File: config.mk
export PLATFORM = ihp-sg13g2
export DESIGN_NAME = key_debounce_flat
export DESIGN_NICKNAME = d
export VERILOG_FILES = /design/src/rtl/key_pkg.sv /design/src/rtl/key_debounce_if.sv /design/src/rtl/key_debounce_sync.sv /design/src/rtl/key_debounce.sv /design/src/flat_wrapper.sv
export SDC_FILE = /design/constraint.sdc
export NUM_CORES = 1
export LEC_CHECK = 0
export BUFFER_PORTS_ARGS = -buffer_cell sg13g2_buf_2
export CORE_UTILIZATION = 50
export CTS_BUF_LIST = sg13g2_buf_16
export DETAILED_ROUTE_END_ITERATION = 16
export MAX_ROUTING_LAYER = Metal4
export PLACE_DENSITY = 0.69
export SKIP_CTS_REPAIR_TIMING = 1
export SYNTH_ARGS = -nofsm -noshare
export SYNTH_HDL_FRONTEND = slang
export SYNTH_SLANG_ARGS = --single-unit
File: constraint.sdc
create_clock -name clk -period 3 [get_ports clk]
set_input_delay 0.9 -clock clk [delete_from_list [all_inputs] [get_ports clk]]
set_output_delay 0.9 -clock clk [all_outputs]
set_load 0.02 [all_outputs]
File: src/rtl/key_pkg.sv
// ============================================================================
// Module      : key_pkg
// Description : Shared constants and types for the key debouncer.
// Revision    : 1.0 - initial release
// ============================================================================
`default_nettype none

package key_pkg;

  localparam int unsigned CLK_HZ       = 27_000_000;
  localparam int unsigned DEB_CNT_DEF  = CLK_HZ / 50;   // 20 ms
  localparam int unsigned LONG_CNT_DEF = CLK_HZ;        // 1 s
  localparam int unsigned DEB_W        = 24;
  localparam int unsigned HOLD_W       = 25;

  typedef enum logic [0:0] {
    KS_RELEASED = 1'b0,
    KS_PRESSED  = 1'b1
  } key_st_e;

endpackage

`default_nettype wire

File: src/rtl/key_debounce_if.sv
// ============================================================================
// Module      : key_debounce_if
// Description : Raw key input and debounced outputs. long_pulse exists only
//               when KEY_LONG_PRESS_EN is defined.
// Revision    : 1.0 - initial release
// ============================================================================
`default_nettype none

interface key_debounce_if;

  logic key;
  logic key_state;
  logic press_pulse;
  logic release_pulse;
`ifdef KEY_LONG_PRESS_EN
  logic long_pulse;

  modport master (output key, input key_state, input press_pulse,
                  input release_pulse, input long_pulse);
  modport slave  (input key, output key_state, output press_pulse,
                  output release_pulse, output long_pulse);
`else
  modport master (output key, input key_state, input press_pulse,
                  input release_pulse);
  modport slave  (input key, output key_state, output press_pulse,
                  output release_pulse);
`endif

endinterface

`default_nettype wire

File: src/rtl/key_debounce_sync.sv
// ============================================================================
// Module      : key_sync
// Description : Two-flop synchronizer, resets to 1 (key released).
// Revision    : 1.0 - initial release
// ============================================================================
`default_nettype none

module key_sync (
  input  logic clk,
  input  logic rst,
  input  logic d_i,
  output logic q_o
);

  logic [1:0] sync_q;

  always_ff @(posedge clk) begin
    if (rst) begin
      sync_q <= 2'b11;
    end else begin
      sync_q <= {sync_q[0], d_i};
    end
  end

  assign q_o = sync_q[1];

endmodule

`default_nettype wire

File: src/rtl/key_debounce.sv
// ============================================================================
// Module      : key_debounce
// Description : Push-button debouncer with press/release strobes and an
//               optional long-press strobe (macro KEY_LONG_PRESS_EN).
// Revision    : 1.0 - initial release
// ============================================================================
`default_nettype none

module key_debounce
  import key_pkg::*;
#(
  parameter int unsigned DEB_CNT  = DEB_CNT_DEF,
  parameter int unsigned LONG_CNT = LONG_CNT_DEF
) (
  input  logic            clk,
  input  logic            rst,
  key_debounce_if.slave   bus
);

  if ((DEB_CNT < 2) || (DEB_CNT >= (1 << DEB_W))) begin : g_bad_deb_cnt
    $error("key_debounce: DEB_CNT out of range");
  end
  if ((LONG_CNT <= DEB_CNT) || (LONG_CNT >= (1 << HOLD_W))) begin : g_bad_long_cnt
    $error("key_debounce: LONG_CNT out of range");
  end

  localparam logic [DEB_W-1:0] DEB_LAST = DEB_W'(DEB_CNT - 1);

  logic    key_raw_sync;
  logic    key_sync;
  logic    differ;

  key_st_e          state_q,   state_d;
  logic [DEB_W-1:0] deb_q,     deb_d;
  logic             press_q,   press_d;
  logic             release_q, release_d;

  key_sync u_key_sync (
    .clk (clk),
    .rst (rst),
    .d_i (bus.key),
    .q_o (key_raw_sync)
  );

  assign key_sync = ~key_raw_sync;
  assign differ   = key_sync ^ (state_q == KS_PRESSED);

  always_ff @(posedge clk) begin
    if (rst) begin
      state_q   <= KS_RELEASED;
      deb_q     <= '0;
      press_q   <= 1'b0;
      release_q <= 1'b0;
    end else begin
      state_q   <= state_d;
      deb_q     <= deb_d;
      press_q   <= press_d;
      release_q <= release_d;
    end
  end

  // Counter restarts on every bounce back; toggling also clears it.
  always_comb begin
    state_d   = state_q;
    deb_d     = '0;
    if (differ) begin
      if (deb_q == DEB_LAST) begin
        state_d = (state_q == KS_PRESSED) ? KS_RELEASED : KS_PRESSED;
      end else begin
        deb_d = deb_q + DEB_W'(1);
      end
    end
    press_d   = (state_q == KS_RELEASED) && (state_d == KS_PRESSED);
    release_d = (state_q == KS_PRESSED)  && (state_d == KS_RELEASED);
  end

  always_comb begin
    bus.key_state     = (state_q == KS_PRESSED);
    bus.press_pulse   = press_q;
    bus.release_pulse = release_q;
  end

`ifdef KEY_LONG_PRESS_EN
  localparam logic [HOLD_W-1:0] LONG_MAX = HOLD_W'(LONG_CNT);
  localparam logic [HOLD_W-1:0] LONG_PRE = HOLD_W'(LONG_CNT - 1);

  logic [HOLD_W-1:0] hold_q, hold_d;
  logic              long_q, long_d;

  always_ff @(posedge clk) begin
    if (rst) begin
      hold_q <= '0;
      long_q <= 1'b0;
    end else begin
      hold_q <= hold_d;
      long_q <= long_d;
    end
  end

  // Suppressed when the release lands on the same edge, so it never
  // coincides with release_pulse.
  always_comb begin
    hold_d = '0;
    long_d = 1'b0;
    if (state_q == KS_PRESSED) begin
      hold_d = (hold_q < LONG_MAX) ? hold_q + HOLD_W'(1) : hold_q;
      long_d = (hold_q == LONG_PRE) && (state_d == KS_PRESSED);
    end
  end

  assign bus.long_pulse = long_q;
`endif

endmodule

`default_nettype wire

File: src/flat_wrapper.sv
// flat-port wrapper written by rule: the top's interface ports become plain ports
module key_debounce_flat import key_pkg::*;
#(
  parameter int unsigned DEB_CNT  = DEB_CNT_DEF,
  parameter int unsigned LONG_CNT = LONG_CNT_DEF
)
  (clk, rst, bus_key, bus_key_state, bus_press_pulse, bus_release_pulse);
  key_debounce_if bus_i ();
  input  logic clk;
  input  logic rst;
  input wire logic [$bits(bus_i.key)-1:0] bus_key;
  output wire logic [$bits(bus_i.key_state)-1:0] bus_key_state;
  output wire logic [$bits(bus_i.press_pulse)-1:0] bus_press_pulse;
  output wire logic [$bits(bus_i.release_pulse)-1:0] bus_release_pulse;
  assign bus_i.key = bus_key;
  assign bus_key_state = bus_i.key_state;
  assign bus_press_pulse = bus_i.press_pulse;
  assign bus_release_pulse = bus_i.release_pulse;
  key_debounce #(.DEB_CNT(DEB_CNT), .LONG_CNT(LONG_CNT)) u_core (.clk(clk), .rst(rst), .bus(bus_i));
endmodule
==> flow_metrics.env, run 1 <==
export IMPL_status="finished, final reports clean"
export IMPL_crit_fanout=8
export IMPL_hp_class="reg2reg"
export IMPL_wl_metal2_microns=2331
export IMPL_grt_pass1_vias=1144
export IMPL_metal3_length_microns=1542
export IMPL_track_usage_pct=7.830
export IMPL_hold_violations=0
export IMPL_dr_first_iter_drc_count=54
export IMPL_fin_nets=191
export IMPL_well_tap_count=0
export IMPL_core_sq_um=4866
export IMPL_ys_ff_latch=29
export IMPL_diodes=0
export IMPL_io_buffers=5
export IMPL_via_per_inst=5.810
export IMPL_grt_first_pass_wirelength_microns=6739
export IMPL_whs_endpoint="u_core.u_key_sync.sync_q[1]$_SDFF_PP1_"
export IMPL_num_rows=18
export IMPL_fanout_violations=0
export IMPL_io_pins=6
export IMPL_clockBufferDepth=2
export IMPL_route_detailed_drc=0
export IMPL_hold_slack_ps=277.4
export IMPL_relSlewSlack_pct=83.53
export IMPL_top_layer="Metal4"
export IMPL_nFillCells=231
export IMPL_yosysUniqueCellTypes=24
export IMPL_cp_end_kind="flip-flop"
export IMPL_place_gp_congestion=0.5333
export IMPL_maxCapViolCount=0
export IMPL_root_buffer="buf_16"
export IMPL_regArea_sq_um=1421
export IMPL_slew_violations=0
export IMPL_dp_hpwl_microns=2855
export IMPL_min_period_ps=1586
export IMPL_gr_total_overflow=0
export IMPL_fin_setup_tns_ps=0
export IMPL_max_freq_mhz=630.6
export IMPL_reg2reg_to="u_core.deb_q[22]$_SDFF_PP0_"
export IMPL_numCtsBuffers=9
export IMPL_multiInputGateArea_sq_um=1085
export IMPL_syn_cell_area_sq_um=2582
export IMPL_worstRegToRegCells=5
export IMPL_dieArea_sq_um=11420
export IMPL_fin_cells=189
export IMPL_cts_sinks=29
export IMPL_ys_warn_count=1
export IMPL_syn_inst=145
export IMPL_drive_gt1_share_pct=7.407
export IMPL_rsz0062_at_grt="no"
export IMPL_tritoncts="built"
export IMPL_r2r_start="u_core.deb_q[0]$_SDFF_PP0_"
export IMPL_insertion_delay_ps=160
export IMPL_worstSetupPathType="in2reg"
export IMPL_holdCritStartpoint="u_core.u_key_sync.sync_q[0]$_SDFF_PP1_"
export IMPL_wl_per_cell_microns=20.87
export IMPL_firstDrtPassIters=4
export IMPL_finalCritPeriodShare_pct=52.86
export IMPL_fin_total_pwr_mw=1.114
export IMPL_start_kind="input port"
export IMPL_via_count=1098
export IMPL_h_tree_depth=3
export IMPL_area_growth_syn_to_layout_pct=25.37
export IMPL_finalWirelength_microns=3945
export IMPL_pre_cts_ws_ps=1260
export IMPL_setup_ws_ps=1414
export IMPL_die_h_microns=106.9
export IMPL_worstPathRequired_ps=3030
export IMPL_ant_nets=0
export IMPL_ir_drop_mv=1.270
export IMPL_antenna_found_initial=0
export IMPL_synth_avg_cell_area_sq_um=17.81
export IMPL_grt_max_degree=9
export IMPL_dp_cells=177
export IMPL_chipWidth_microns=106.9
export IMPL_hold_depth=1
export IMPL_start_util_pct=53.06
export IMPL_path_clk_slew_ps=20
export IMPL_setup_viol=0
export IMPL_cp_arrival_ps=1610
export IMPL_final_setup_skew_ps=2.320
export IMPL_synth_yosys_seq_area_share_pct=55.02
export IMPL_rrSetupSlack_ps=1470
export IMPL_max_slew_worst_pin_slew_ps=413.0
export IMPL_power_density_nw_per_um2=344.3
export IMPL_wl_metal4_microns=70
export IMPL_p_leak_nw=122.0
[synthesized netlist by cell type]
| master | instances | area (sq um) |
|---|---|---|
| xnor2_1 | 6 | 87.09 |
| buf_4 | 1 | 14.52 |
| nand3b_1 | 3 | 38.10 |
| or3_1 | 10 | 127.0 |
| nand4_1 | 9 | 97.98 |
| and4_1 | 2 | 29.03 |
| buf_2 | 2 | 18.14 |
| o21ai_1 | 12 | 108.9 |
| nand2_1 | 8 | 58.06 |
| nor3_1 | 3 | 27.22 |
| buf_1 | 2 | 14.52 |
| or2_1 | 5 | 45.36 |
| inv_1 | 4 | 21.77 |
| tiehi | 1 | 7.258 |
| a21o_1 | 1 | 12.70 |
| nand3_1 | 6 | 54.43 |
| a21oi_1 | 13 | 117.9 |
| or4_1 | 1 | 14.52 |
| and2_1 | 2 | 18.14 |
| and3_1 | 1 | 12.70 |
| xor2_1 | 6 | 87.09 |
| nor4_1 | 5 | 54.43 |
| nor2_1 | 13 | 94.35 |
| dfrbpq_1 | 29 | 1421 |
[state kept, by name (all words and copies together), names as in the netlist]
signal / count
u_core.bus.key_state: 1
u_core.deb_q: 24
u_core.u_key_sync.sync_q: 2
u_core.bus.release_pulse: 1
u_core.bus.press_pulse: 1
[critical path: stages]
cell	delay [ps]
buf_2	80
a21oi_1	110
o21ai_1	110
buf_1	150
buf_1	170
nor2_1	100
[worst max path at each step]
stage / start / endpoint / slack, ps / cells after the start
2_1_floorplan: rst / u_core.deb_q[15]$_SDFF_PP0_ / 1590 / 5
3_3_place_gp: rst / u_core.deb_q[22]$_SDFF_PP0_ / 1330 / 6
3_5_place_dp: rst / u_core.deb_q[16]$_SDFF_PP0_ / 1260 / 6
4_1_cts: rst / u_core.deb_q[16]$_SDFF_PP0_ / 1420 / 6
5_1_grt: u_core.deb_q[10]$_SDFF_PP0_ / u_core.deb_q[16]$_SDFF_PP0_ / 1340 / 6
6_report: rst / u_core.deb_q[16]$_SDFF_PP0_ / 1410 / 6
[layout by cell type (no fill, tap or decap), types with 3 or more instances in the layout]
master and instances:
tiehi 29, nand4_1 9, buf_1 4, or2_1 5, o21ai_1 12, nor4_1 5, inv_1 7, nand3b_1 3
nand3_1 6, dfrbpq_1 29, xor2_1 6, buf_2 5, nor2_1 13, nor3_1 3, or3_1 10, xnor2_1 6
a21oi_1 13, nand2_1 8, buf_16 9
[where the power goes]
| group | internal (mW) | switching (mW) |
|---|---|---|
| Combinational | 0.00174 | 0.00688 |
| Sequential | 0.524 | 0.000638 |
| Clock | 0.437 | 0.144 |
| Total | 0.963 | 0.152 |
[cell type report]
type                    count  area share, %
flip-flops and latches     29          43.89
multi-input cells         106          33.52
clock buffers               9          12.61
tie cells                  29          6.502
repair buffers              9          2.298
inverters                   4         0.6726
clock inverters             3         0.5045
[through the flow]
stage | area, sq um | util, %
after global placement | 2812 | 57.79
after CTS | 3237 | 66.52
after global routing | 3237 | 66.52
after floorplan | 2785 | -
final | 3237 | 66.52
after detailed placement | 2812 | 57.79
[per-layer routing]
| layer | up-vias | global-route usage [%] |
|---|---|---|
| Metal5 | - | - |
| Metal1 | 595 | - |
| Metal2 | 494 | 15.42 |
| Metal3 | 9 | 7.885 |
| Metal4 | 0 | 0.1713 |
[logic make-up after synthesis]
logic type	count (synthesis)	share of synthesized area, %
xor+xnor	12	6.746
flops	29	55.02
other cells	1	0.2811
simple gates	68	26.00
buf+inv	9	2.670
compound gates	26	9.276
Power figures use the tool's default switching activity.
==> run 2: changes to the inputs <==
Clock period 3 ns to 1.63 ns, I/O delays scaled along.
==> run 2 against run 1 <==
Critical path depth stayed put; clock skew increased by 1.4 ps; largest power group unchanged; global-route usage is 0.31 points lower; highest routed layer unchanged; first-iteration DRC count grew 110%; cell area rose by 0.67%; die area unchanged.
==> flow_metrics.env, run 2 (synthesis gave the netlist of run 1 again) <==
export IMPL_status="finished, final reports clean"
export IMPL_worstPathRequired_ps=1660
export IMPL_top_register="u_core.deb_q"
export IMPL_chipWidth_microns=106.9
export IMPL_slowest_delay_ps=250
export IMPL_start_kind="flip-flop"
export IMPL_rsz0062_at_grt="no"
export IMPL_well_tap_count=0
export IMPL_cts_sinks=29
export IMPL_top_regs="u_core.deb_q: 24 flops, u_core.u_key_sync.sync_q: 2 flops"
export IMPL_via_per_inst=5.839
export IMPL_crit_start="u_core.deb_q[10]$_SDFF_PP0_"
export IMPL_num_rows=18
export IMPL_largest_reg_flops=24
export IMPL_cp_end_kind="flip-flop"
export IMPL_path_clk_slew_ps=20
export IMPL_wl_per_cell_microns=19.79
export IMPL_gr_total_overflow=0
export IMPL_cp_arrival_ps=1470
export IMPL_fin_total_pwr_mw=2.043
export IMPL_crit_slowest_cell="dfrbpq_1"
export IMPL_p_leak_nw=119.9
export IMPL_hold_slack_ps=281.1
export IMPL_via_count=1121
export IMPL_min_period_ps=1440
export IMPL_io_pins=6
export IMPL_mostFrequentLayoutCells="dfrbpq_1, tiehi, a21oi_1, nor2_1, o21ai_1"
export IMPL_max_freq_mhz=694.5
export IMPL_numCtsBuffers=9
export IMPL_drive_gt1_share_pct=7.292
export IMPL_grt_first_pass_wirelength_microns=6487
export IMPL_finalCritPeriodShare_pct=88.34
export IMPL_firstDrtPassIters=4
export IMPL_ir_drop_mv=2.308
export IMPL_hp_class="reg2reg"
export IMPL_area_growth_syn_to_layout_pct=26.21
export IMPL_track_usage_pct=7.520
export IMPL_core_sq_um=4866
export IMPL_dp_hpwl_microns=2711
export IMPL_hold_violations=0
export IMPL_grt_max_degree=9
export IMPL_holdCritStartpoint="u_core.u_key_sync.sync_q[0]$_SDFF_PP1_"
export IMPL_die_h_microns=106.9
export IMPL_relSlewSlack_pct=83.91
export IMPL_fin_setup_tns_ps=0
export IMPL_io_buffers=5
export IMPL_setup_ws_ps=190.1
export IMPL_pre_cts_ws_ps=223.9
export IMPL_max_slew_worst_pin_slew_ps=403.5
export IMPL_nFillCells=228
export IMPL_antenna_found_initial=0
export IMPL_power_density_nw_per_um2=627.0
export IMPL_start_util_pct=53.06
export IMPL_fanout_violations=0
export IMPL_root_buffer="buf_16"
export IMPL_route_detailed_drc=0
export IMPL_postLayoutCellArea_sq_um=3259
export IMPL_dieArea_sq_um=11420
export IMPL_slew_violations=0
export IMPL_fin_nets=194
export IMPL_tritoncts="built"
export IMPL_insertion_delay_ps=160
export IMPL_crit_top_cell="buf_1"
export IMPL_setup_viol=0
export IMPL_maxCapViolCount=0
export IMPL_place_gp_congestion=0.5333
export IMPL_grt_pass1_vias=1115
export IMPL_diodes=0
export IMPL_cp_cell_sequence="and4_1 > nand4_1 > o21ai_1 > buf_1 > buf_1 > a21oi_1"
export IMPL_finalWirelength_microns=3800
export IMPL_h_tree_depth=3
export IMPL_ant_nets=0
export IMPL_r2r_start="u_core.deb_q[10]$_SDFF_PP0_"
export IMPL_dr_first_iter_drc_count=111
export IMPL_final_setup_skew_ps=3.672
export IMPL_placedInstanceArea_sq_um=2834
export IMPL_crit_fanout=8
export IMPL_clockBufferDepth=2
export IMPL_worstSetupPathType="reg2reg"
-- run 2: cell types whose count changed in the layout (fill, tap and decap cells not counted), sizes merged --
cell and delta:
buf +3
-- run 2: path summary, 6_finish.rpt --
check                                                 to  slack (ps)  depth (start not counted)
setup reg to reg             u_core.deb_q[20]$_SDFF_PP0_         190                          6
hold reg to reg   u_core.u_key_sync.sync_q[1]$_SDFF_PP1_         280                          1
hold / removal    u_core.u_key_sync.sync_q[1]$_SDFF_PP1_         280                          1
setup / recovery             u_core.deb_q[20]$_SDFF_PP0_         190                          6
-- run 2: layout make-up --
cell class	instances	area [sq um]	area share [%]
clock buffers	9	408.2	12.53
multi-input cells	106	1085	33.30
inverters	4	21.77	0.6682
repair buffers	12	96.16	2.951
tie cells	29	210.5	6.459
clock inverters	3	16.33	0.5011
flip-flops and latches	29	1421	43.60
-- run 2: layer usage --
metal,routed length (microns),track usage [%],up-vias
Metal1,-,-,607
Metal2,2200,15.29,477
Metal3,1451,7.331,37
Metal4,148,0,0
Metal5,0,-,-
-- run 2: worst max-delay path, delay by kind of cell, from the launching register on --
family | cells | cell delay [ps]
and+or+nand+nor | 2 | 470
buffers and inverters | 2 | 350
DFF | 1 | 250
AOI/OAI and AO/OA | 2 | 240
-- run 2: per-stage QoR --
step           instances  utilization, %
2_1_floorplan        173               -
3_3_place_gp         180           58.24
3_5_place_dp         180           58.24
4_1_cts              192           66.97
5_1_grt              192           66.97
6_report             192           66.97
-- run 2: power breakdown --
group          internal [mW]  switching [mW]
clock                  0.804           0.257
sequential             0.964         0.00123
combinational        0.00339          0.0125
